==> config.mk <==
export PLATFORM = asap7
export DESIGN_NAME = sim_frame_gen
export DESIGN_NICKNAME = d
export VERILOG_FILES = /design/src/rtl/sim_frame_gen.sv
export SDC_FILE = /design/constraint.sdc
export NUM_CORES = 1
export LEC_CHECK = 0
export ABC_AREA = 0
export BUFFER_PORTS_ARGS = -buffer_cell BUFx2_ASAP7_75t_R
export CAP_MARGIN = 40
export CORE_ASPECT_RATIO = 0.5
export CORE_MARGIN = 1.2
export CORE_UTILIZATION = 55
export CORNER = BC
export DETAILED_ROUTE_END_ITERATION = 12
export PLACE_DENSITY = 0.85
export SYNTH_ARGS = -nofsm -noshare
export SYNTH_HDL_FRONTEND = slang
export SYNTH_SLANG_ARGS = --single-unit
==> constraint.sdc <==
# times in ps, capacitances in fF
create_clock -name iclk -period 380 [get_ports iclk]
set_input_delay 76 -clock iclk [delete_from_list [all_inputs] [get_ports iclk]]
set_output_delay 76 -clock iclk [all_outputs]
set_load 2 [all_outputs]
==> src/rtl/sim_frame_gen.sv <==
// Test frame source: periodic, single-shot or back-to-back frames on a valid/ready stream.
// Define SIM_FRAME_ERRINJ_EN to add the ierr_inj port (per-frame checksum inversion).
module sim_frame_gen #(
    parameter int unsigned       DATA_W    = 18,
    parameter int unsigned       CNT_W     = 26,
    parameter int unsigned       FRAME_LEN = 32,
    parameter int unsigned       CH_NUM    = 4,
    parameter logic [DATA_W-1:0] HEADER    = 18'h2F5F5,
    parameter logic [15:0]       LFSR_SEED = 16'hACE1
) (
    input  logic              iclk,
    input  logic              ireset,
    input  logic              ienable,
    input  logic [1:0]        imode,
    input  logic              istart,
    input  logic [CNT_W-1:0]  iperiod,
    input  logic [1:0]        ipattern,
    input  logic [DATA_W-1:0] ipat_word,
`ifdef SIM_FRAME_ERRINJ_EN
    input  logic              ierr_inj,
`endif
    input  logic              iready,
    output logic [DATA_W-1:0] odata,
    output logic              ovalid,
    output logic              osof,
    output logic              oeof,
    output logic [3:0]        och,
    output logic [15:0]       oframe_cnt,
    output logic              oinit,
    output logic              ooverrun
);

    typedef enum logic [2:0] {StIdle, StHdr, StTag, StPay, StCsum} state_t;

    state_t            state;
    logic [CNT_W-1:0]  period_cnt;
    logic              start_prev;
    logic [1:0]        pat;
    logic [DATA_W-1:0] pat_word;
    logic [7:0]        idx;
    logic [15:0]       lfsr;
    logic [DATA_W-1:0] walk;
    logic [DATA_W-1:0] csum;
`ifdef SIM_FRAME_ERRINJ_EN
    logic              err_inj;
`endif

    logic              tick;
    logic              trigger;
    logic [7:0]        nxt_idx;
    logic [15:0]       nxt_lfsr;
    logic [DATA_W-1:0] nxt_walk;
    logic [DATA_W-1:0] pay_word;
    logic [DATA_W-1:0] tag_word;
    logic [DATA_W-1:0] csum_out;

    assign tick = (imode == 2'd0) && ienable && (iperiod != '0) &&
                  (period_cnt >= iperiod - CNT_W'(1));

    always_comb begin
        case (imode)
            2'd0:    trigger = tick;
            2'd1:    trigger = ienable && istart && !start_prev;
            2'd2:    trigger = ienable && (state == StIdle);
            default: trigger = 1'b0;
        endcase
    end

    // Next payload word: the TAG transfer loads word 0, each PAY transfer loads word i+1.
    always_comb begin
        nxt_idx  = (state == StTag) ? 8'd0 : idx + 8'd1;
        nxt_lfsr = (state == StTag) ? lfsr : {lfsr[0] ^ lfsr[2] ^ lfsr[3] ^ lfsr[5], lfsr[15:1]};
        nxt_walk = (state == StTag) ? walk : {walk[DATA_W-2:0], walk[DATA_W-1]};
        pay_word = '0;
        case (pat)
            2'd0:    pay_word[7:0]  = nxt_idx;
            2'd1:    pay_word       = pat_word;
            2'd2:    pay_word[15:0] = nxt_lfsr;
            default: pay_word       = nxt_walk;
        endcase
        tag_word        = '0;
        tag_word[11:0]  = {och, oframe_cnt[7:0]};
        csum_out        = csum;
`ifdef SIM_FRAME_ERRINJ_EN
        if (err_inj) csum_out = ~csum;
`endif
    end

    always_ff @(posedge iclk) begin
        if (ireset) begin
            state      <= StIdle;
            period_cnt <= '0;
            start_prev <= 1'b0;
            pat        <= 2'd0;
            pat_word   <= '0;
            idx        <= 8'd0;
            lfsr       <= LFSR_SEED;
            walk       <= DATA_W'(1);
            csum       <= '0;
`ifdef SIM_FRAME_ERRINJ_EN
            err_inj    <= 1'b0;
`endif
            odata      <= '0;
            ovalid     <= 1'b0;
            osof       <= 1'b0;
            oeof       <= 1'b0;
            och        <= 4'd0;
            oframe_cnt <= 16'd0;
            oinit      <= 1'b0;
            ooverrun   <= 1'b0;
        end else begin
            oinit      <= 1'b0;
            start_prev <= istart;
            if ((imode == 2'd0) && ienable && (iperiod != '0)) begin
                period_cnt <= tick ? '0 : period_cnt + CNT_W'(1);
            end else begin
                period_cnt <= '0;
            end
            if (trigger && (state != StIdle)) ooverrun <= 1'b1;

            case (state)
                StIdle: begin
                    if (trigger) begin
                        state    <= StHdr;
                        oinit    <= 1'b1;
                        pat      <= ipattern;
                        pat_word <= ipat_word;
                        lfsr     <= LFSR_SEED;
                        walk     <= DATA_W'(1);
`ifdef SIM_FRAME_ERRINJ_EN
                        err_inj  <= ierr_inj;
`endif
                    end
                end
                StHdr: begin
                    // First HDR cycle is the oinit cycle; the header is presented one clock later.
                    if (!ovalid) begin
                        ovalid <= 1'b1;
                        osof   <= 1'b1;
                        odata  <= HEADER;
                        csum   <= HEADER;
                    end else if (iready) begin
                        state  <= StTag;
                        osof   <= 1'b0;
                        odata  <= tag_word;
                        csum   <= csum ^ tag_word;
                    end
                end
                StTag: begin
                    if (iready) begin
                        state <= StPay;
                        idx   <= nxt_idx;
                        lfsr  <= nxt_lfsr;
                        walk  <= nxt_walk;
                        odata <= pay_word;
                        csum  <= csum ^ pay_word;
                    end
                end
                StPay: begin
                    if (iready) begin
                        if (idx == 8'(FRAME_LEN - 1)) begin
                            state <= StCsum;
                            odata <= csum_out;
                            oeof  <= 1'b1;
                        end else begin
                            idx   <= nxt_idx;
                            lfsr  <= nxt_lfsr;
                            walk  <= nxt_walk;
                            odata <= pay_word;
                            csum  <= csum ^ pay_word;
                        end
                    end
                end
                StCsum: begin
                    if (iready) begin
                        state      <= StIdle;
                        ovalid     <= 1'b0;
                        oeof       <= 1'b0;
                        oframe_cnt <= oframe_cnt + 16'd1;
                        och        <= (och == 4'(CH_NUM - 1)) ? 4'd0 : och + 4'd1;
                    end
                end
                default: state <= StIdle;
            endcase
        end
    end

endmodule
**Word-level counts from Yosys, hierarchy flattened**

Cells that the tools add are included.

- $add $sub $neg: 5
- $mul: 0
- Bitwise operators: 7
- Shift-type cells: 0
- Equal/unequal tests: 20
- Muxes and demuxes: 49
- $lt $le $gt $ge: 1
- Divide/modulo/power cells: 0
- Reduce and logical (&&, ||, !) cells: 31

Operator list:

| kind | count |
|---|---|
| two-way mux 18 bit | 15 |
| one-hot mux 18 bit (3 select lines) | 3 |
| two-way mux 16 bit | 5 |
| one-hot mux 16 bit (3 select lines) | 1 |
| one-hot mux 8 bit (3 select lines) | 2 |
| two-way mux 8 bit | 4 |
| adder 26 x 1 -> 26 bit, second input constant | 1 |
| greater-or-equal comparator 26 bit | 1 |
| nonzero test 26 bit | 1 |
| subtractor 26 x 1 -> 26 bit, second input constant | 1 |
| two-way mux 3 bit | 7 |
| inequality test 2 bit, second input constant | 9 |
| bitwise XOR 18 x 12 -> 18 bit | 1 |
| bitwise XOR 18 bit | 1 |
| adder 16 x 1 -> 16 bit, second input constant | 1 |
| one-hot mux 8 bit (2 select lines) | 1 |
| one-hot mux 3 bit (5 select lines) | 1 |
| AND reduction 4 bit | 3 |
| AND reduction 5 bit | 2 |
| nonzero test 3 bit | 3 |
| adder 8 x 1 -> 8 bit, second input constant | 1 |
| == test 8 x 5 -> 1 bit, second input constant | 1 |
| AND reduction 2 bit | 4 |
| logical AND 1 bit | 7 |
| 22 further kinds | 37 |

- Bits in latches: 0
- Bits of input ports: 53
- Bits in writable memories: 0
- Memories kept: 0
- Memory bits (read-only): 0
- Flip-flop bits (word level): 153
- Logic and storage cells: 130

**Logic depth before layout (Yosys ltp)**

Gate-level depths: netlist (run 1).

- Depth in word-level cells: 9
- Mapped depth: 14
- Depth with buffers taken out: 11

**Worst setup path after synthesis (run 1)**

No wires, ideal clock.

- Path type: input-to-reg
- From: input iperiod[8]
- To: register walk[13]
- Stages on the path: 13
- Arrival: 406.7 ps
- Library setup time: 15.1 ps
- Buffers on the path: 2
- Path slack: -41.8 ps
- Path through: BUFx3 OR4x1 OR4x1 OR3x1 OR3x1 OR2x2 OA211x2 AO21x1 AO22x1 AOI21x1 AO21x1 BUFx3 AO22x2

- Word-level cells in the longest chain between the ends: 6
- Elaborated cells between the ends (all ways): 8
- Those cells by class: 1 x add/sub; 1 x order compare; 1 x eq/ne; 1 x mux; 4 x reduce/logical

Ends and longest elaborated chain:

| item | RTL line | source |
|---|---|---|
| start, declared | 16 | `input logic [CNT_W-1:0] iperiod,` |
| subtractor 26 x 1 -> 26 bit / nonzero test 26 bit (equally long branches) | 58, 57 |  |
| greater-or-equal comparator 26 bit / logical AND 1 bit (equally long branches) | 58, 57 |  |
| logical AND 1 bit (*) | 57 | `assign tick = (imode == 2'd0) && ienable && (iperiod != '0) &&` |
| one-hot mux 1 bit (3 select lines) (*) | 61 | `case (imode)` |
| inequality test 2 bit (no source line) (*) | n/a |  |
| AND reduction 5 bit (no source line) (*) | n/a |  |
| end signal, assigned | 154 | `walk <= nxt_walk;` |
| end signal, assigned | 168 | `walk <= nxt_walk;` |
| end, declared | 42 | `logic [DATA_W-1:0] walk;` |

Every way passes the cells marked *; elsewhere a longest branch is shown, timed or not.
A chain may end at the register's enable or synchronous reset.

**Worst setup path after layout (run 1)**

- From: register period_cnt[0]
- To: register period_cnt[24]

- Word-level cells in the longest chain between the ends: 3
- Elaborated cells between the ends (all ways): 4
- Those cells by class: 1 x add/sub; 1 x order compare; 2 x reduce/logical

Ends and longest elaborated chain:

| item | RTL line | source |
|---|---|---|
| start, declared | 36 | `logic [CNT_W-1:0] period_cnt;` |
| start signal, assigned | 115 | `period_cnt <= tick ? '0 : period_cnt + CNT_W'(1);` |
| greater-or-equal comparator 26 bit | 58 | `(period_cnt >= iperiod - CNT_W'(1));` |
| logical AND 1 bit | 57 |  |
| OR reduction 3 bit (no source line) | n/a |  |

Parallel ways exist; a longest one is shown, timed or not.

==> out/qor.csv, run 1 <==
metric,value,unit
outcome,"complete, no violations",
grt_remaining_overflow,0,
wire_per_inst,2.18,um
syn_area_per_cell,0.125,um2
synth_comb_area_leader,compound AO/OA/AOI/OAI gates,
m3_length,1410,um
multi_input_area,81.2,um2
clock_skew,5.03,ps
stdcell_count,1294,
path_clk_slew,10,ps
powerDensity,16400,nW/um2
post-route-min-period,364,ps
slowest_delay,38,ps
crit_fanout,5,
grt_pass1_wl,4570,um
htreeDepth,4,
start_util,56.8,%
yosys.area_share.adder,0.483,%
die_h,13.5,um
crit_buf_inv,0,
grt_pass1_vias,9661,
antenna-diode-count,0,
final_core_util,65.1,%
rsz0062_at_grt,false,
synth_warnings,1,
crit_chain,"OR5x1, OR5x1, OR2x2, OR5x1, OR3x1, OR3x1, OR3x2, OR4x1, OR2x2, XOR2x2, AND2x4",
drive_above_1_share,42.3,%
fin_nets,1255,
hpwl,2100,um
drv_slew,0,
dp.cells,1263,
wl_m2,1010,um
synth-seq-cells,153,
synth_fp_nets,1136,
cts_tree,done,
cp_common_cell,OR5x1,
nFillCells,1116,
portBuffers,95,
area_delta_synth_final,14.6,%
synth-xor-area-share,6.74,%
crit_arrival,416,ps
clockBufferDepth,2,
seq_area_frac_synth,32.9,%
die_x,24.6,um
required,432,ps
cts_sinks,153,
synth.distinct_cells,39,
grt_max_degree,43,
cts_setup_buffers,0,
core_area,239,um2
path_depth,11,
drt-total-wl,2820,um
ff_latch_area,44.6,um2
globalplace.congestion,0.557,
synthSimpleGateAreaFrac,25.9,%
relSlewSlack,61.0,%
ant_nets,0,
critPathCaptureType,flip-flop,
io_pins,96,
worst-slew-pin-transition,125,ps
final_common_cell,DFFHQNx1,
leakagePower,108,nW
design_area,156,um2
clk_latency,60,ps
final-hold-violation-count,0,
vias,10400,
synth_compound_area_share,26.6,%
route.detailed.drc,0,
path_delay_family,simple AND/OR/NAND/NOR gates,
fin_crit_sh,95.8,%
numCtsBuffers,17,
fin_hold_ws,31.7,ps
num_rows,40,
hp-class,in -> reg,
wl_m4,318,um
final_cell_mix,"DFFHQNx1, INVx1, BUFx2",
power,2.55,mW
postCtsHoldBufs,0,
dieArea,332,um2
cts_resized,0,
fmax,2750,MHz
placed_area,147,um2
critPathSlowestCell,DFFHQNx1,
start_kind,flip-flop,
dr.pass1.iters,4,
criticalPathCategory,reg -> reg,
setup_viol,0,
vias_per_cell,8.04,
cts_root_buf,BUFx8,
max-vdd-ir-drop,6640,uV
grt_use_total,10.4,%
r2r_cells,11,
syn_inst,1083,
drtIter0Drc,380,
drv_cap,0,
syn-cell-area,136,um2
hold_path_depth,2,
-- report_power, final --
part / switching, mW / internal (mW) / total (mW) / leakage, nW
clock: 0.298 / 0.574 / 0.872 / 8.02
sequential: 0.0517 / 0.744 / 0.796 / 24.7
combinational: 0.455 / 0.423 / 0.879 / 75.3
total: 0.805 / 1.74 / 2.55 / 108
-- worst paths after layout --
kind,start,end,slack [ps]
max reg2reg,period_cnt[0],period_cnt[24],16
max,period_cnt[0],period_cnt[24],16
min reg2reg,lfsr[1],lfsr[0],36
min,istart,start_prev,32
-- cells in the mapped netlist (all sizes together) --
| cell type | number | area (um2) |
|---|---|---|
| NAND2 | 70 | 6.12 |
| OR2 | 32 | 2.80 |
| OA22 | 6 | 0.875 |
| AOI221 | 3 | 0.612 |
| OAI21 | 38 | 4.43 |
| OA31 | 3 | 0.656 |
| AOI22 | 8 | 1.17 |
| NOR3 | 4 | 0.642 |
| AO22 | 13 | 1.74 |
| AND5 | 1 | 0.117 |
| DFFHQN | 153 | 44.6 |
| XNOR2 | 45 | 7.22 |
| AND2 | 90 | 7.93 |
| AOI21 | 18 | 2.10 |
| OR4 | 14 | 1.43 |
| AO21 | 52 | 4.55 |
| MAJ | 5 | 0.656 |
| AOI211 | 6 | 1.05 |
| OR3 | 66 | 5.77 |
| OR5 | 8 | 0.933 |
| OA21 | 47 | 4.80 |
| OA211 | 50 | 5.83 |
| AO221 | 26 | 3.79 |
| OA222 | 2 | 0.350 |
| OAI22 | 3 | 0.437 |
| NAND3 | 3 | 0.481 |
| AND3 | 55 | 4.81 |
| AO32 | 20 | 2.33 |
| OA33 | 8 | 1.17 |
| AO211 | 1 | 0.233 |
| BUF | 73 | 5.57 |
| NOR2 | 36 | 3.15 |
| XOR2 | 12 | 1.92 |
| INV | 103 | 4.51 |
| AND4 | 9 | 0.919 |
-- metal layers --
layer  vias up  GRT usage [%]  share of wire [%]
M1        4049              -                  -
M2        5551           23.3                 36
M3         705           21.5                 50
M4          96           3.06                 11
M5           0           2.60                2.8
M6           0              0                  0
M7           -              0                  0
-- logic make-up (layout without fill, tap and decap cells) --
| group | count (synthesis) | count (layout) |
|---|---|---|
| fa+ha+maj | 5 | 5 |
| flops | 153 | 153 |
| compound gates | 304 | 304 |
| buf+inv | 176 | 307 |
| simple gates | 388 | 388 |
| xor+xnor | 57 | 57 |
-- layout make-up --
cell class	count	area share [%]
sequential	153	28.7
clock inverter	6	0.843
tap	80	1.50
timing repair buffer	173	9.10
inverter	103	2.91
clock buffer	25	4.78
multi-input combinational	754	52.2
-- per-stage QoR --
| stage | TNS (ps) | setup slack (ps) |
|---|---|---|
| after global routing | 0 | 8.30 |
| final | 0 | 15.8 |
| after global placement | -822 | -17.7 |
| after floorplan | -819 | -21.4 |
| after detailed placement | -1207 | -23.5 |
| after CTS | 0 | 17.4 |
-- registers in the layout (all words and copies together) (netlist names) --
signal      cells
walk           18
och             4
odata          18
oframe_cnt     16
period_cnt     26
idx             8
osof            1
pat_word       18
ooverrun        1
ovalid          1
start_prev      1
pat             2
oeof            1
csum           18
state           3
oinit           1
lfsr           16
Note: power is estimated with default switching activity, not from simulation.
==> run 2, diff against run 1 <==
--- a/config.mk
+++ b/config.mk
@@ -14,6 +14,7 @@
 export CORNER = BC
 export DETAILED_ROUTE_END_ITERATION = 12
 export PLACE_DENSITY = 0.85
+export REMOVE_ABC_BUFFERS = 1
 export SYNTH_ARGS = -nofsm -noshare
 export SYNTH_HDL_FRONTEND = slang
 export SYNTH_SLANG_ARGS = --single-unit
==> run 2 against run 1 <==
Critical path depth unchanged. Count of clock-buffer cells in the layout increased by 1. Worst setup slack got worse by 6.9 ps. Largest cell class unchanged. First-iteration DRC count decreased by 7.6%. Die area unchanged. Largest power group unchanged. Non-clock buffer count increased by 4. Critical path type unchanged.
==> out/qor.csv, run 2 (synthesis results as in run 1) <==
metric,value,unit
placed_area,147,um2
critPathSlowestCell,OR5x1,
vias,10200,
num_rows,40,
p_int,1.75,mW
final_cell_mix,"DFFHQNx1, INVx1, BUFx2",
final_core_util,64.9,%
antenna-diode-count,0,
portBuffers,95,
cts_tree,done,
drv_cap,0,
leakagePower,108,nW
wire_per_inst,2.10,um
tns,0,ps
grt_remaining_overflow,0,
hp-class,in -> reg,
grtUsagem4,3.25,%
start_util,56.8,%
outcome,"complete, no violations",
cts_resized,0,
max-vdd-ir-drop,7080,uV
switching_share,31.0,%
busiest_layer,M2,
crit_start,period_cnt[0],
powerDensity,16400,nW/um2
cts_sinks,153,
clock_skew,6.70,ps
htreeDepth,4,
critPathCaptureType,flip-flop,
crit_fanout,5,
die_x,24.6,um
top_register,period_cnt,
core_area,239,um2
ant_nets,0,
slowest_delay,41,ps
clockBufferDepth,2,
r2r_cells,11,
r2r-start,period_cnt[0],
grt_use_total,10.2,%
drtIter0Drc,351,
globalplace.congestion,0.565,
drv_slew,0,
io_pins,96,
grt_use_m3,21.3,%
area_delta_synth_final,14.3,%
crit_chain,"OR5x1, OR5x1, OR2x2, OR5x1, OR3x1, OR3x1, OR3x1, OR4x1, OR2x2, XOR2x2, AND2x4",
drive_above_1_share,42.0,%
hpwl,2020,um
numCtsBuffers,17,
cts_root_buf,BUFx8,
crit_path_end,period_cnt[24],
path_clk_slew,10,ps
setup_viol,0,
r2r-end,period_cnt[24],
p_comb_share,34.8,%
rsz0062_at_grt,false,
largest_reg_flops,26,
fin_hold_ws,31.4,ps
route.detailed.drc,0,
start_kind,flip-flop,
die_h,13.5,um
grt_pass1_vias,9639,
grt_pass1_wl,4470,um
fmax,2700,MHz
post-route-min-period,371,ps
p_sw,790,uW
worst-slew-pin-transition,139,ps
fin_nets,1259,
final-hold-violation-count,0,
clockPowerShare,34.0,%
grt_max_degree,50,
vias_per_cell,7.88,
fin_crit_sh,97.6,%
dieArea,332,um2
worstHoldStart,istart,
dr.pass1.iters,4,
relSlewSlack,56.6,%
use_m2,22.0,%
criticalPathCategory,reg -> reg,
pwr-share-seq,31.2,%
design_area,155,um2
required,430,ps
drt-total-wl,2730,um
rrSetupSlack,9,ps
crit_arrival,421,ps
clk_latency,62,ps
final_common_cell,DFFHQNx1,
run 2: cell types whose count changed in the layout (fill, tap and decap cells not counted), moves of 2 or more:
cell | previous run | this run
BUFx3 | 71 | 73
BUFx6f | 7 | 9
CKINVDCx5p33 | 2 | 0
OR3x1 | 64 | 66
OR3x2 | 2 | 0
run 2: critical path, delay by kind of cell (launching register included):
| kind | cells | cell delay [ps] |
|---|---|---|
| xor gates and xnor gates | 1 | 26 |
| and+or+nand+nor | 10 | 293 |
| DFF | 1 | 38 |
run 2: metal layers:
layer	wire (um)	up-vias
M3	1370	601
M6	0	0
M1	-	4056
M7	0	-
M5	80	0
M4	283	92
M2	990	5476
run 2: layout make-up:
| cell class | count | area [um2] |
|---|---|---|
| multi-input combinational | 754 | 81.0 |
| inverter | 103 | 4.52 |
| clock buffer | 26 | 7.63 |
| timing repair buffer | 177 | 14.6 |
| tap | 80 | 2.33 |
| clock inverter | 4 | 0.437 |
| fill | 1128 | 83.9 |
| sequential | 153 | 44.6 |
run 2: power by group through the flow:
stage	logic [mW]	clock network [mW]	registers, mW
after global routing	0.921	0.892	0.797
after detailed placement	0.876	0	0.811
after floorplan	0.694	0	0.818
after CTS	0.881	0.870	0.794
final	0.886	0.866	0.793
after global placement	0.865	0	0.810
run 2: worst min-delay path by stage:
stage | end | cells after the start
after floorplan | lfsr[7] | 1
after CTS | start_prev | 2
after detailed placement | lfsr[7] | 1
final | start_prev | 2
after global placement | lfsr[7] | 1
after global routing | start_prev | 2
run 2: what timing repair did:
action | 4_1_cts | 5_1_grt
setup buffers | 1 | 0
hold buffers | 0 | 0
endpoints found under the setup margin | 1 | 0
run 2: stage by stage:
stage                     cells  power [mW]  worst slack (ps)
after floorplan            1010        1.51              -200
after global placement     1266        1.67             -29.1
after detailed placement   1266        1.69             -33.6
after CTS                  1297        2.54              8.39
after global routing       1297        2.61             0.671
final                      1297        2.54              8.97
